**config.mk**
```make
export PLATFORM = ihp-sg13g2
export DESIGN_NAME = serial_adder_ctrl
export DESIGN_NICKNAME = d
export VERILOG_FILES = /design/src/rtl/serial_adder_ctrl.sv
export SDC_FILE = /design/constraint.sdc
export NUM_CORES = 1
export LEC_CHECK = 0
export BUFFER_PORTS_ARGS = -buffer_cell sg13g2_buf_2
export CORE_UTILIZATION = 59
export CTS_CLUSTER_SIZE = 6
export DETAILED_ROUTE_END_ITERATION = 12
export GPL_TIMING_DRIVEN = 0
export PLACE_DENSITY = 0.83
export REMOVE_ABC_BUFFERS = 1
export SKIP_CTS_REPAIR_TIMING = 1
export SLEW_MARGIN = 25
export SYNTH_ARGS = -nofsm -noshare
export SYNTH_HDL_FRONTEND = slang
export SYNTH_SLANG_ARGS = --single-unit
export TNS_END_PERCENT = 50
```
**constraint.sdc**
```tcl
create_clock -name clk -period 1.28 [get_ports clk]
set_input_delay 0.064 -clock clk [delete_from_list [all_inputs] [get_ports clk]]
set_output_delay 0.064 -clock clk [all_outputs]
set_load 0.02 [all_outputs]
```
**src/rtl/serial_adder_ctrl.sv**
```systemverilog
// Bit-serial adder controller: one shared full_adder cell adds two WIDTH-bit
// operands LSB first, one bit per clock, with start/busy/done handshake.

module full_adder (
    input  logic x,
    input  logic y,
    input  logic ci,
    output logic s,
    output logic co
);
    assign s  = x ^ y ^ ci;
    assign co = (x & y) | (ci & (x ^ y));
endmodule

module serial_adder_ctrl #(
    parameter int WIDTH = 8
) (
    input  logic             clk,
    input  logic             rst_n,
    input  logic             start,
    input  logic [WIDTH-1:0] a,
    input  logic [WIDTH-1:0] b,
    input  logic             cin,
    output logic             busy,
    output logic             done,
    output logic [WIDTH-1:0] sum,
    output logic             cout
);
    localparam int CW = $clog2(WIDTH + 1);
    localparam logic [CW-1:0] LAST = CW'(WIDTH - 1);

    typedef enum logic [1:0] {IDLE, RUN, DONE} state_t;

    state_t           state;
    state_t           state_nxt;
    logic [WIDTH-1:0] sa;
    logic [WIDTH-1:0] sb;
    logic [WIDTH-1:0] ps;
    logic [WIDTH-1:0] ps_shift;
    logic [CW-1:0]    cnt;
    logic             c;
    logic             fa_s;
    logic             fa_co;
    logic             load;
    logic             last;

    full_adder u_fa (
        .x  (sa[0]),
        .y  (sb[0]),
        .ci (c),
        .s  (fa_s),
        .co (fa_co)
    );

    // New bit enters at the MSB; after WIDTH shifts bit 0 of the sum sits at ps[0].
    assign ps_shift = WIDTH'({fa_s, ps} >> 1);
    assign load     = start && (state == IDLE || state == DONE);
    assign last     = (state == RUN) && (cnt == LAST);
    assign busy     = (state == RUN);
    assign done     = (state == DONE);

    always_comb begin
        state_nxt = state;
        case (state)
            IDLE:    if (start) state_nxt = RUN;
            RUN:     if (cnt == LAST) state_nxt = DONE;
            DONE:    state_nxt = start ? RUN : IDLE;
            default: state_nxt = IDLE;
        endcase
    end

    always_ff @(posedge clk or negedge rst_n) begin
        if (!rst_n) begin
            state <= IDLE;
        end else begin
            state <= state_nxt;
        end
    end

    always_ff @(posedge clk or negedge rst_n) begin
        if (!rst_n) begin
            sa   <= '0;
            sb   <= '0;
            ps   <= '0;
            c    <= 1'b0;
            cnt  <= '0;
            sum  <= '0;
            cout <= 1'b0;
        end else if (load) begin
            sa  <= a;
            sb  <= b;
            c   <= cin;
            cnt <= '0;
        end else if (state == RUN) begin
            sa  <= sa >> 1;
            sb  <= sb >> 1;
            c   <= fa_co;
            ps  <= ps_shift;
            cnt <= cnt + CW'(1);
            if (last) begin
                sum  <= ps_shift;
                cout <= fa_co;
            end
        end
    end
endmodule

```
==> metrics.yaml, run 1 <==
status:
  outcome: "complete, no violations"
power:
  internal_power_uw: 3200
  powerDensity_nw_per_um2: 1220
  p_clk_share_pct: 12.1
  p_switching_uw: 1000
  comb_power_share_pct: 25.4
  finalPower_uw: 4200
  ir_worst_vdd_mv: 9.09
  p_seq_share_pct: 62.5
  swShare_pct: 23.8
  leakagePower_uw: 0.109
sta:
  finalCritPeriodShare_pct: 90.9
  layout_min_cycle_time_ps: 1160
  worstMarginPinSlew_ps: 226
  relSlewSlack_pct: 91.0
  skew_ps: 2.77
  hold_viol: 0
  max_freq_mhz: 859
  drv_slew: 0
  finalSetupTns_ps: 0
  grt_setup_unrepaired: "false"
  fanout_violations: 0
  setup_viol: 0
  fin_hold_ws_ps: 15.0
drt:
  route.detailed.drc: 0
  vias: 1140
  wl_per_cell_um: 24.5
  via_per_inst: 5.97
  antenna_left: 0
  wl_metal4_um: 128
  drt-initial-drc-count: 58
  routed_wl_um: 4670
  wl_metal2_um: 2490
  drtPass1Iterations: 4
  dr_wl_metal3_um: 2050
critical_path:
  crit_required_ps: 1220
  slowest_delay_ps: 190
  reg2reg_from: "state[1]"
  startpoint_type: "flip-flop"
  path_buf_inv: 5
  arrival_ps: 1100
  crit_path_top_delay_cell: "dfrbpq_1"
  crit_chain: "nand2b_2, buf_2, inv_2, buf_1, buf_2, buf_2"
  path_max_fanout: 8
  reg2reg_to: "sum[2]"
  reg2reg_slack_ps: 150
  reg2regPathDepth: 5
  critical-path-top-delay-family: "buffers and inverters"
  path_class: "flip-flop to output pin"
  cp_common_cell: "buf_2"
  end_kind: "output pin"
clocking:
  clkTransAtPathRegs_ps: 40
  cts.sinks: 39
  ctsLongestPathBuffers: 2
  htreeDepth: 3
  clk_latency_ps: 220
  cts_made_buffers: 9
  cts_root_buf: "buf_4"
  cts_tree: "built"
floorplan:
  pin_count: 31
  core_um2: 4800
  taps: 0
  dieWidth_um: 106
  initial_core_util_pct: 62.4
  fp-row-count: 18
  dieHeight_um: 106
  fp.dieArea_um2: 11300
flow_run:
  cap_violations: 0
grt:
  grt_max_degree: 9
  grt_usage_pct: 6.33
  grt-ovfl-total: 0
  antenna_found_initial: 0
  grt_pass1_vias: 1260
  grt_pass1_wl_um: 7560
synth:
  avgSynthCellArea_um2: 21.4
  synth-seq-cells: 39
  syn-cell-area_um2: 3000
  yosysUniqueCellTypes: 25
  yosys_warnings: 1
  syn_inst: 140
  ys_seq_area_share_pct: 63.8
layout:
  layout_common_cells: "39 x dfrbpq_1, 33 x buf_2, 18 x o21ai_1"
  design_area_um2: 3450
  mostFrequentLayoutCell: "dfrbpq_1"
  fin_nets: 212
  area_growth_pct: 15.3
  antenna_cells: 0
  drive_gt1_share_pct: 24.1
  final_util_pct: 72.0
placed_design:
  place_area_um2: 3310
  port-buffer-count: 30
  place.gp.congestion: 0.490
  place_hpwl_um: 3620
worst_hold_path:
  hold_path_class: "input pin to flip-flop"
  hp-start: "a[7]"
  min_to: "sa[7]"
  hold_depth: 3
-- worst reg2reg max path: stages (launching register included) --
cell      delay [ps]
dfrbpq_1         190
nand2b_2         110
buf_2            130
nor3_2           200
buf_2            200
mux2_1           190
-- through the flow --
step / setup WS, ps / cells
floorplan: 218 / 134
global placement: 42.7 / 164
global route: 18.7 / 191
detailed placement: 0.269 / 181
CTS: -37.2 / 191
finish: 116 / 191
-- power by group through the flow --
stage / Combinational, uW / Sequential (uW) / Clock (uW)
after floorplan: 665 / 2660 / 0
after global placement: 970 / 2630 / 0
after detailed placement: 1070 / 2650 / 0
after CTS: 1080 / 2640 / 521
after global routing: 1170 / 2680 / 573
final: 1070 / 2630 / 507
-- sequential cells by signal, indices dropped and copies added, names as in the netlist --
signal  flops
c           1
cnt         4
cout        1
ps          7
sa          8
sb          8
state       2
sum         8
-- cells by family (layout without fill, tap and decap cells) --
family          count (synthesis)  in the layout  share of synthesized area, %
simple gates                   23             23                          7.27
mux                            16             16                          9.69
buf+inv                        23             74                          5.81
compound gates                 35             35                          11.5
flops                          39             39                          63.8
xor+xnor                        4              4                          1.94
-- cells in the mapped netlist --
master | count | area (um^2)
xor2_1 | 1 | 14.5
nand2b_2 | 1 | 14.5
nand2b_1 | 1 | 9.07
nand3_1 | 3 | 27.2
nand2_2 | 1 | 10.9
a21oi_1 | 2 | 18.1
nor3_2 | 1 | 16.3
buf_1 | 2 | 14.5
and2_1 | 1 | 9.07
buf_8 | 2 | 47.2
a21o_1 | 1 | 12.7
nor2b_1 | 2 | 18.1
a22oi_1 | 14 | 152
nand3b_1 | 1 | 12.7
inv_2 | 1 | 7.26
mux2_1 | 16 | 290
or2_1 | 1 | 9.07
dfrbpq_1 | 39 | 1910
o21ai_1 | 18 | 163
nor2_1 | 4 | 29.0
nand2_1 | 5 | 36.3
xnor2_1 | 3 | 43.5
or3_1 | 2 | 25.4
inv_1 | 16 | 87.1
buf_2 | 2 | 18.1
-- layer usage --
| metal | share of wire, % | vias up | GRT usage (%) |
|---|---|---|---|
| Metal5 | 0 | - | 0 |
| Metal4 | 2.7 | 0 | 0 |
| Metal3 | 44 | 22 | 9.20 |
| Metal2 | 53 | 506 | 17.1 |
| Metal1 | - | 612 | - |
-- how the worst max path moves through the flow --
stage | startpoint | endpoint | slack (ps) | depth (start not counted)
after detailed placement | state[1] | sum[2] | 0.3 | 5
after global routing | state[1] | busy | 20 | 6
final | state[1] | busy | 120 | 6
after global placement | state[0] | sum[7] | 40 | 3
after CTS | state[1] | busy | -40 | 6
after floorplan | state[0] | cout | 220 | 3
-- layout make-up --
type	count	area [um^2]
repair buffers	47	401
flip-flops and latches	39	1910
clock inverters	1	5.44
inverters	17	94.3
fillers	199	1350
clock buffers	9	131
multi-input cells	78	913
(Power assumes the default switching activity.)
==> run 2: changes to the inputs <==
--- a/config.mk
+++ b/config.mk
@@ -6,11 +6,13 @@
 export NUM_CORES = 1
 export LEC_CHECK = 0
 export BUFFER_PORTS_ARGS = -buffer_cell sg13g2_buf_2
-export CORE_UTILIZATION = 59
+export CORE_UTILIZATION = 60
+export CTS_BUF_LIST = sg13g2_buf_8
 export CTS_CLUSTER_SIZE = 6
 export DETAILED_ROUTE_END_ITERATION = 12
 export GPL_TIMING_DRIVEN = 0
-export PLACE_DENSITY = 0.83
+export PLACE_DENSITY = 0.85
+export RECOVER_POWER = 100
 export REMOVE_ABC_BUFFERS = 1
 export SKIP_CTS_REPAIR_TIMING = 1
 export SLEW_MARGIN = 25
==> metrics.yaml, run 2 (synthesized netlist as in run 1, its figures left out) <==
status:
  outcome: "complete, no violations"
critical_path:
  reg2reg_to: "sb[5]"
  critical-path-top-delay-family: "buffers and inverters"
  crit_path_top_delay_cell: "dfrbpq_1"
  end_kind: "output pin"
  reg2reg_from: "state[1]"
  path_buf_inv: 5  # unchanged
  reg2reg_slack_ps: 130  # -20 ps
  path_max_fanout: 8  # unchanged
  path_class: "flip-flop to output pin"
  slowest_delay_ps: 180  # about the same
  arrival_ps: 1100  # about the same
  crit_required_ps: 1220  # about the same
  crit_chain: "nand2b_2, buf_2, inv_1, buf_1, buf_2, buf_1"
  startpoint_type: "flip-flop"
  reg2regPathDepth: 6  # +1
sta:
  fanout_violations: 0  # unchanged
  drv_slew: 0  # unchanged
  max_freq_mhz: 862  # +0.36%
  worstMarginPinSlew_ps: 237  # +11.2 ps
  hold_viol: 0  # unchanged
  layout_min_cycle_time_ps: 1160  # -4.21 ps
  grt_setup_unrepaired: "false"
  skew_ps: 4.38  # +1.61 ps
  relSlewSlack_pct: 90.5  # -0.45 points
  setup_viol: 0  # unchanged
  finalCritPeriodShare_pct: 90.6  # -0.33 points
  fin_hold_ws_ps: 59.4  # +44.4 ps
power:
  comb_power_share_pct: 23.7  # -1.7 points
  p_clk_share_pct: 18.1  # +6.0 points
  leakagePower_uw: 0.102  # -6.0%
  swShare_pct: 24.3  # +0.49 points
  p_switching_uw: 1100  # +10%
  powerDensity_nw_per_um2: 1290  # +6.3%
  ir_worst_vdd_mv: 12.6  # +39%
  internal_power_uw: 3440  # +7.3%
  p_seq_share_pct: 58.2  # -4.3 points
floorplan:
  dieWidth_um: 106  # -0.56%
  dieHeight_um: 106  # -0.56%
  initial_core_util_pct: 62.9  # +0.43 points
  taps: 0  # unchanged
  pin_count: 31  # unchanged
  fp.dieArea_um2: 11200  # -1.1%
  core_um2: 4770  # -0.68%
  fp-row-count: 18  # unchanged
drt:
  drtPass1Iterations: 4  # unchanged
  drt-initial-drc-count: 59  # +1.7%
  wl_metal4_um: 88  # -31%
  wl_metal2_um: 2800  # +12%
  via_per_inst: 6.33  # +6.1%
  dr_wl_metal3_um: 2280  # +11%
  antenna_left: 0  # unchanged
  wl_per_cell_um: 27.1  # +11%
  vias: 1209  # +6.1%
  routed_wl_um: 5170  # +11%
  route.detailed.drc: 0  # unchanged
worst_hold_path:
  hold_path_class: "input pin to flip-flop"
  hold_depth: 3  # unchanged
  hp-start: "b[7]"
  min_to: "sb[7]"
grt:
  antenna_found_initial: 0  # unchanged
  grt_usage_pct: 7.05  # +0.72 points
  grt_pass1_wl_um: 8360  # +11%
  grt-ovfl-total: 0  # unchanged
  grt_pass1_vias: 1275  # +1.2%
  grt_max_degree: 9  # unchanged
layout:
  top_regs: "sa: 8 flops, sb: 8 flops, sum: 8 flops"
  final_cells: 191  # unchanged
  fin_nets: 212  # unchanged
  area_growth_pct: 17.1
  layout_common_cells: "39 x dfrbpq_1, 26 x buf_1, 21 x buf_2"
  drive_gt1_share_pct: 16.8  # -7.3 points
  mostFrequentLayoutCell: "dfrbpq_1"
  fill_cells: 204  # +2.5%
  antenna_cells: 0  # unchanged
placed_design:
  port-buffer-count: 30  # unchanged
  place.gp.congestion: 0.504  # +2.8%
  place_hpwl_um: 3930  # +8.4%
  dp.cells: 181  # unchanged
clocking:
  cts_root_buf: "buf_8"
  clk_latency_ps: 170  # -50 ps
  cts_made_buffers: 9  # unchanged
  cts.sinks: 39  # unchanged
  clkTransAtPathRegs_ps: 30  # about the same
  ctsLongestPathBuffers: 2  # unchanged
  htreeDepth: 3  # unchanged
  cts_tree: "built"
flow_run:
  cap_violations: 0  # unchanged
==> run 2: cell types whose count changed in the layout (fill, tap and decap cells not counted) <==
cell and change:
nand2_2 -1, buf_1 +12, buf_8 +9, buf_4 -9, nand2_1 +1, buf_2 -12, inv_2 -1, inv_1 +1
==> run 2: final cells by class <==
cell class / count / area, um^2 / area share, %
clock inverters: 1 / 5.44 / 0.155
repair buffers: 47 / 379 / 10.8
multi-input cells: 78 / 909 / 25.9
clock buffers: 9 / 212 / 6.05
flip-flops and latches: 39 / 1910 / 54.4
inverters: 17 / 92.5 / 2.64
==> run 2: through the flow <==
step | cell area, um^2 | total power [uW] | setup TNS, ps | util [%] | worst slack, ps
CTS | 3530 | 4590 | -0.769 | 74.0 | -0.769
floorplan | 2920 | 3330 | 0 | - | 218
finish | 3510 | 4540 | 0 | 73.6 | 120
global route | 3510 | 4760 | 0 | 73.6 | 43.2
global placement | 3190 | 3600 | 0 | 66.9 | 49.9
detailed placement | 3310 | 3750 | 0 | 69.5 | 10.5
==> run 2: power groups by stage <==
stage                     logic [uW]  registers, uW  clock network [uW]
after floorplan                  665           2660                   0
after global placement           968           2630                   0
after detailed placement        1100           2650                   0
after CTS                       1110           2650                 832
after global routing            1200           2690                 876
final                           1080           2640                 823
==> run 2: worst min-delay path: stages <==
cell     delay, ps
buf_2           60
nand2_1         30
o21ai_1         40
==> run 2: worst max-delay path by stage <==
stage / from / endpoint / cells after the start
2_1_floorplan: state[0] / cout / 3
3_3_place_gp: state[0] / sum[7] / 3
3_5_place_dp: state[0] / sum[2] / 5
4_1_cts: state[1] / sum[2] / 5
5_1_grt: state[1] / busy / 6
6_report: state[1] / busy / 6
==> run 2: per-layer routing <==
metal	share of wire (%)	up-vias	track usage (%)
Metal1	-	620	-
Metal2	54	571	18.5
Metal3	44	18	10.6
Metal4	1.7	0	0.177
Metal5	0	-	0
==> run 3: changes to the inputs <==
--- a/config.mk
+++ b/config.mk
@@ -8,10 +8,10 @@
 export BUFFER_PORTS_ARGS = -buffer_cell sg13g2_buf_2
 export CORE_UTILIZATION = 60
 export CTS_BUF_LIST = sg13g2_buf_8
-export CTS_CLUSTER_SIZE = 6
+export CTS_CLUSTER_SIZE = 7
 export DETAILED_ROUTE_END_ITERATION = 12
 export GPL_TIMING_DRIVEN = 0
-export PLACE_DENSITY = 0.85
+export PLACE_DENSITY = 0.89
 export RECOVER_POWER = 100
 export REMOVE_ABC_BUFFERS = 1
 export SKIP_CTS_REPAIR_TIMING = 1
==> constraint.sdc (replaced) <==
create_clock -name clk -period 1.28 [get_ports clk]
set_input_delay 0.256 -clock clk [delete_from_list [all_inputs] [get_ports clk]]
set_output_delay 0.256 -clock clk [all_outputs]
set_load 0.02 [all_outputs]
==> metrics.yaml, run 3 (synthesized netlist as in run 1, its figures left out) <==
floorplan:
  pin_count: 31  # unchanged
  core_um2: 4770  # unchanged
  fp-row-count: 18  # unchanged
  dieWidth_um: 106  # unchanged
  fp.dieArea_um2: 11200  # unchanged
  initial_core_util_pct: 62.9  # unchanged
  taps: 0  # unchanged
  dieHeight_um: 106  # unchanged
layout:
  mostFrequentLayoutCell: "dfrbpq_1"
  fin_nets: 211  # -0.47%
  drive_gt1_share_pct: 17.9  # +1.1 points
  top_regs: "sa: 8 flops, sb: 8 flops, sum: 8 flops"
  fill_cells: 200  # -2.0%
  antenna_cells: 0  # unchanged
  final_cells: 190  # -0.52%
  final_util_pct: 73.6  # about the same
  area_growth_pct: 17.1  # about the same
  layout_common_cells: "39 x dfrbpq_1, 24 x buf_1, 21 x buf_2"
worst_hold_path:
  hp-start: "a[7]"
  min_to: "sa[7]"
  hold_depth: 3  # unchanged
  hold_path_class: "input pin to flip-flop"
grt:
  grt_usage_pct: 6.78  # -0.28 points
  grt_pass1_wl_um: 8000  # -4.3%
  antenna_found_initial: 0  # unchanged
  grt-ovfl-total: 0  # unchanged
  grt_max_degree: 9  # unchanged
  grt_pass1_vias: 1271  # -0.31%
critical_path:
  slowest_delay_ps: 180  # about the same
  crit_path_top_delay_cell: "dfrbpq_1"
  path_max_fanout: 8  # unchanged
  reg2reg_slack_ps: 100  # -30 ps
  reg2reg_from: "state[1]"
  crit_chain: "nand2b_2, buf_2, inv_2, buf_4, buf_2"
  crit_required_ps: 1020  # -200 ps
  cp_common_cell: "buf_2"
  end_kind: "output pin"
  arrival_ps: 920  # -180 ps
  path_buf_inv: 4  # -1
  reg2regPathDepth: 5  # -1
  critical-path-top-delay-family: "buffers and inverters"
  critPathLaunch: "state[1]"
  path_class: "flip-flop to output pin"
  reg2reg_to: "sum[1]"
  startpoint_type: "flip-flop"
clocking:
  clkTransAtPathRegs_ps: 30  # about the same
  cts_made_buffers: 9  # unchanged
  htreeDepth: 3  # unchanged
  cts_root_buf: "buf_8"
  cts_tree: "built"
  cts.sinks: 39  # unchanged
  ctsLongestPathBuffers: 2  # unchanged
  clk_latency_ps: 170  # about the same
sta:
  layout_min_cycle_time_ps: 1180  # +20.9 ps
  worstMarginPinSlew_ps: 227  # -10.6 ps
  max_freq_mhz: 847  # -1.8%
  finalCritPeriodShare_pct: 92.3  # +1.6 points
  relSlewSlack_pct: 91.0  # +0.42 points
  drv_slew: 0  # unchanged
  fanout_violations: 0  # unchanged
  grt_setup_unrepaired: "false"
  hold_viol: 0  # unchanged
  finalSetupTns_ps: 0  # unchanged
  setup_viol: 0  # unchanged
  skew_ps: 2.05  # -2.34 ps
drt:
  drtPass1Iterations: 4  # unchanged
  drt-initial-drc-count: 63  # +6.8%
  routed_wl_um: 4870  # -5.9%
  vias: 1173  # -3.0%
  dr_wl_metal3_um: 2130  # -6.8%
  route.detailed.drc: 0  # unchanged
  antenna_left: 0  # unchanged
  wl_per_cell_um: 25.6  # -5.4%
  wl_metal2_um: 2620  # -6.6%
  via_per_inst: 6.17  # -2.5%
  wl_metal4_um: 124  # +41%
placed_design:
  place_hpwl_um: 3790  # -3.6%
  port-buffer-count: 30  # unchanged
  dp.cells: 181  # unchanged
  place.gp.congestion: 0.521  # +3.3%
power:
  leakagePower_uw: 0.103  # +0.92%
  p_switching_uw: 1080  # -2.7%
  finalPower_uw: 4520  # -0.50%
  ir_worst_vdd_mv: 9.29  # -26%
  p_seq_share_pct: 58.3  # about the same
  powerDensity_nw_per_um2: 1290  # -0.55%
  comb_power_share_pct: 23.7  # about the same
  internal_power_uw: 3440  # +0.21%
  swShare_pct: 23.8  # -0.54 points
  p_clk_share_pct: 18.0  # about the same
status:
  outcome: "complete, no violations"
flow_run:
  cap_violations: 0  # unchanged
## run 3: changes by cell type in the layout (fill, tap and decap cells not counted)
cell / before / now
inv_2: 0 / 1
buf_1: 26 / 24
buf_4: 0 / 1
inv_1: 18 / 17
## run 3: cell type report
type | count | area [um^2] | area share [%]
Multi-Input combinational cell | 78 | 909 | 25.9
Sequential cell | 39 | 1910 | 54.4
Inverter | 17 | 94.3 | 2.69
Clock buffer | 9 | 212 | 6.05
Timing Repair Buffer | 46 | 379 | 10.8
Clock inverter | 1 | 5.44 | 0.155
## run 3: routing by layer
layer | vias to the layer above | share of wire, % | GRT usage [%]
Metal1 | 615 | - | -
Metal2 | 533 | 54 | 17.9
Metal3 | 25 | 44 | 10.1
Metal4 | 0 | 2.5 | 0.133
Metal5 | - | 0 | 0
## run 3: power by group through the flow
stage | Combinational (uW) | Clock, uW | Sequential (uW)
floorplan | 665 | 0 | 2660
global placement | 964 | 0 | 2630
detailed placement | 1090 | 0 | 2660
CTS | 1100 | 830 | 2640
global route | 1210 | 873 | 2680
finish | 1070 | 813 | 2630
## run 3: tightest hold or removal path: stages
cell and delay (ps):
buf_2 60, nand2_1 30, o21ai_1 40
## run 3: how the worst max path moves through the flow
stage          cells after the start  endpoint  slack [ps]
2_1_floorplan                      3      cout         220
3_3_place_gp                       4     sa[3]          20
3_5_place_dp                       7     sa[5]           1
4_1_cts                            6      busy        -180
5_1_grt                            5    sum[1]          10
6_report                           5      busy         100
## run 3: per-stage QoR
step,hold slack [ps],setup WS [ps],area (um^2)
global route,249,14.4,3510
global placement,289,16.8,3190
CTS,242,-184,3530
detailed placement,293,1.30,3310
floorplan,277,218,2920
finish,252,99.2,3510
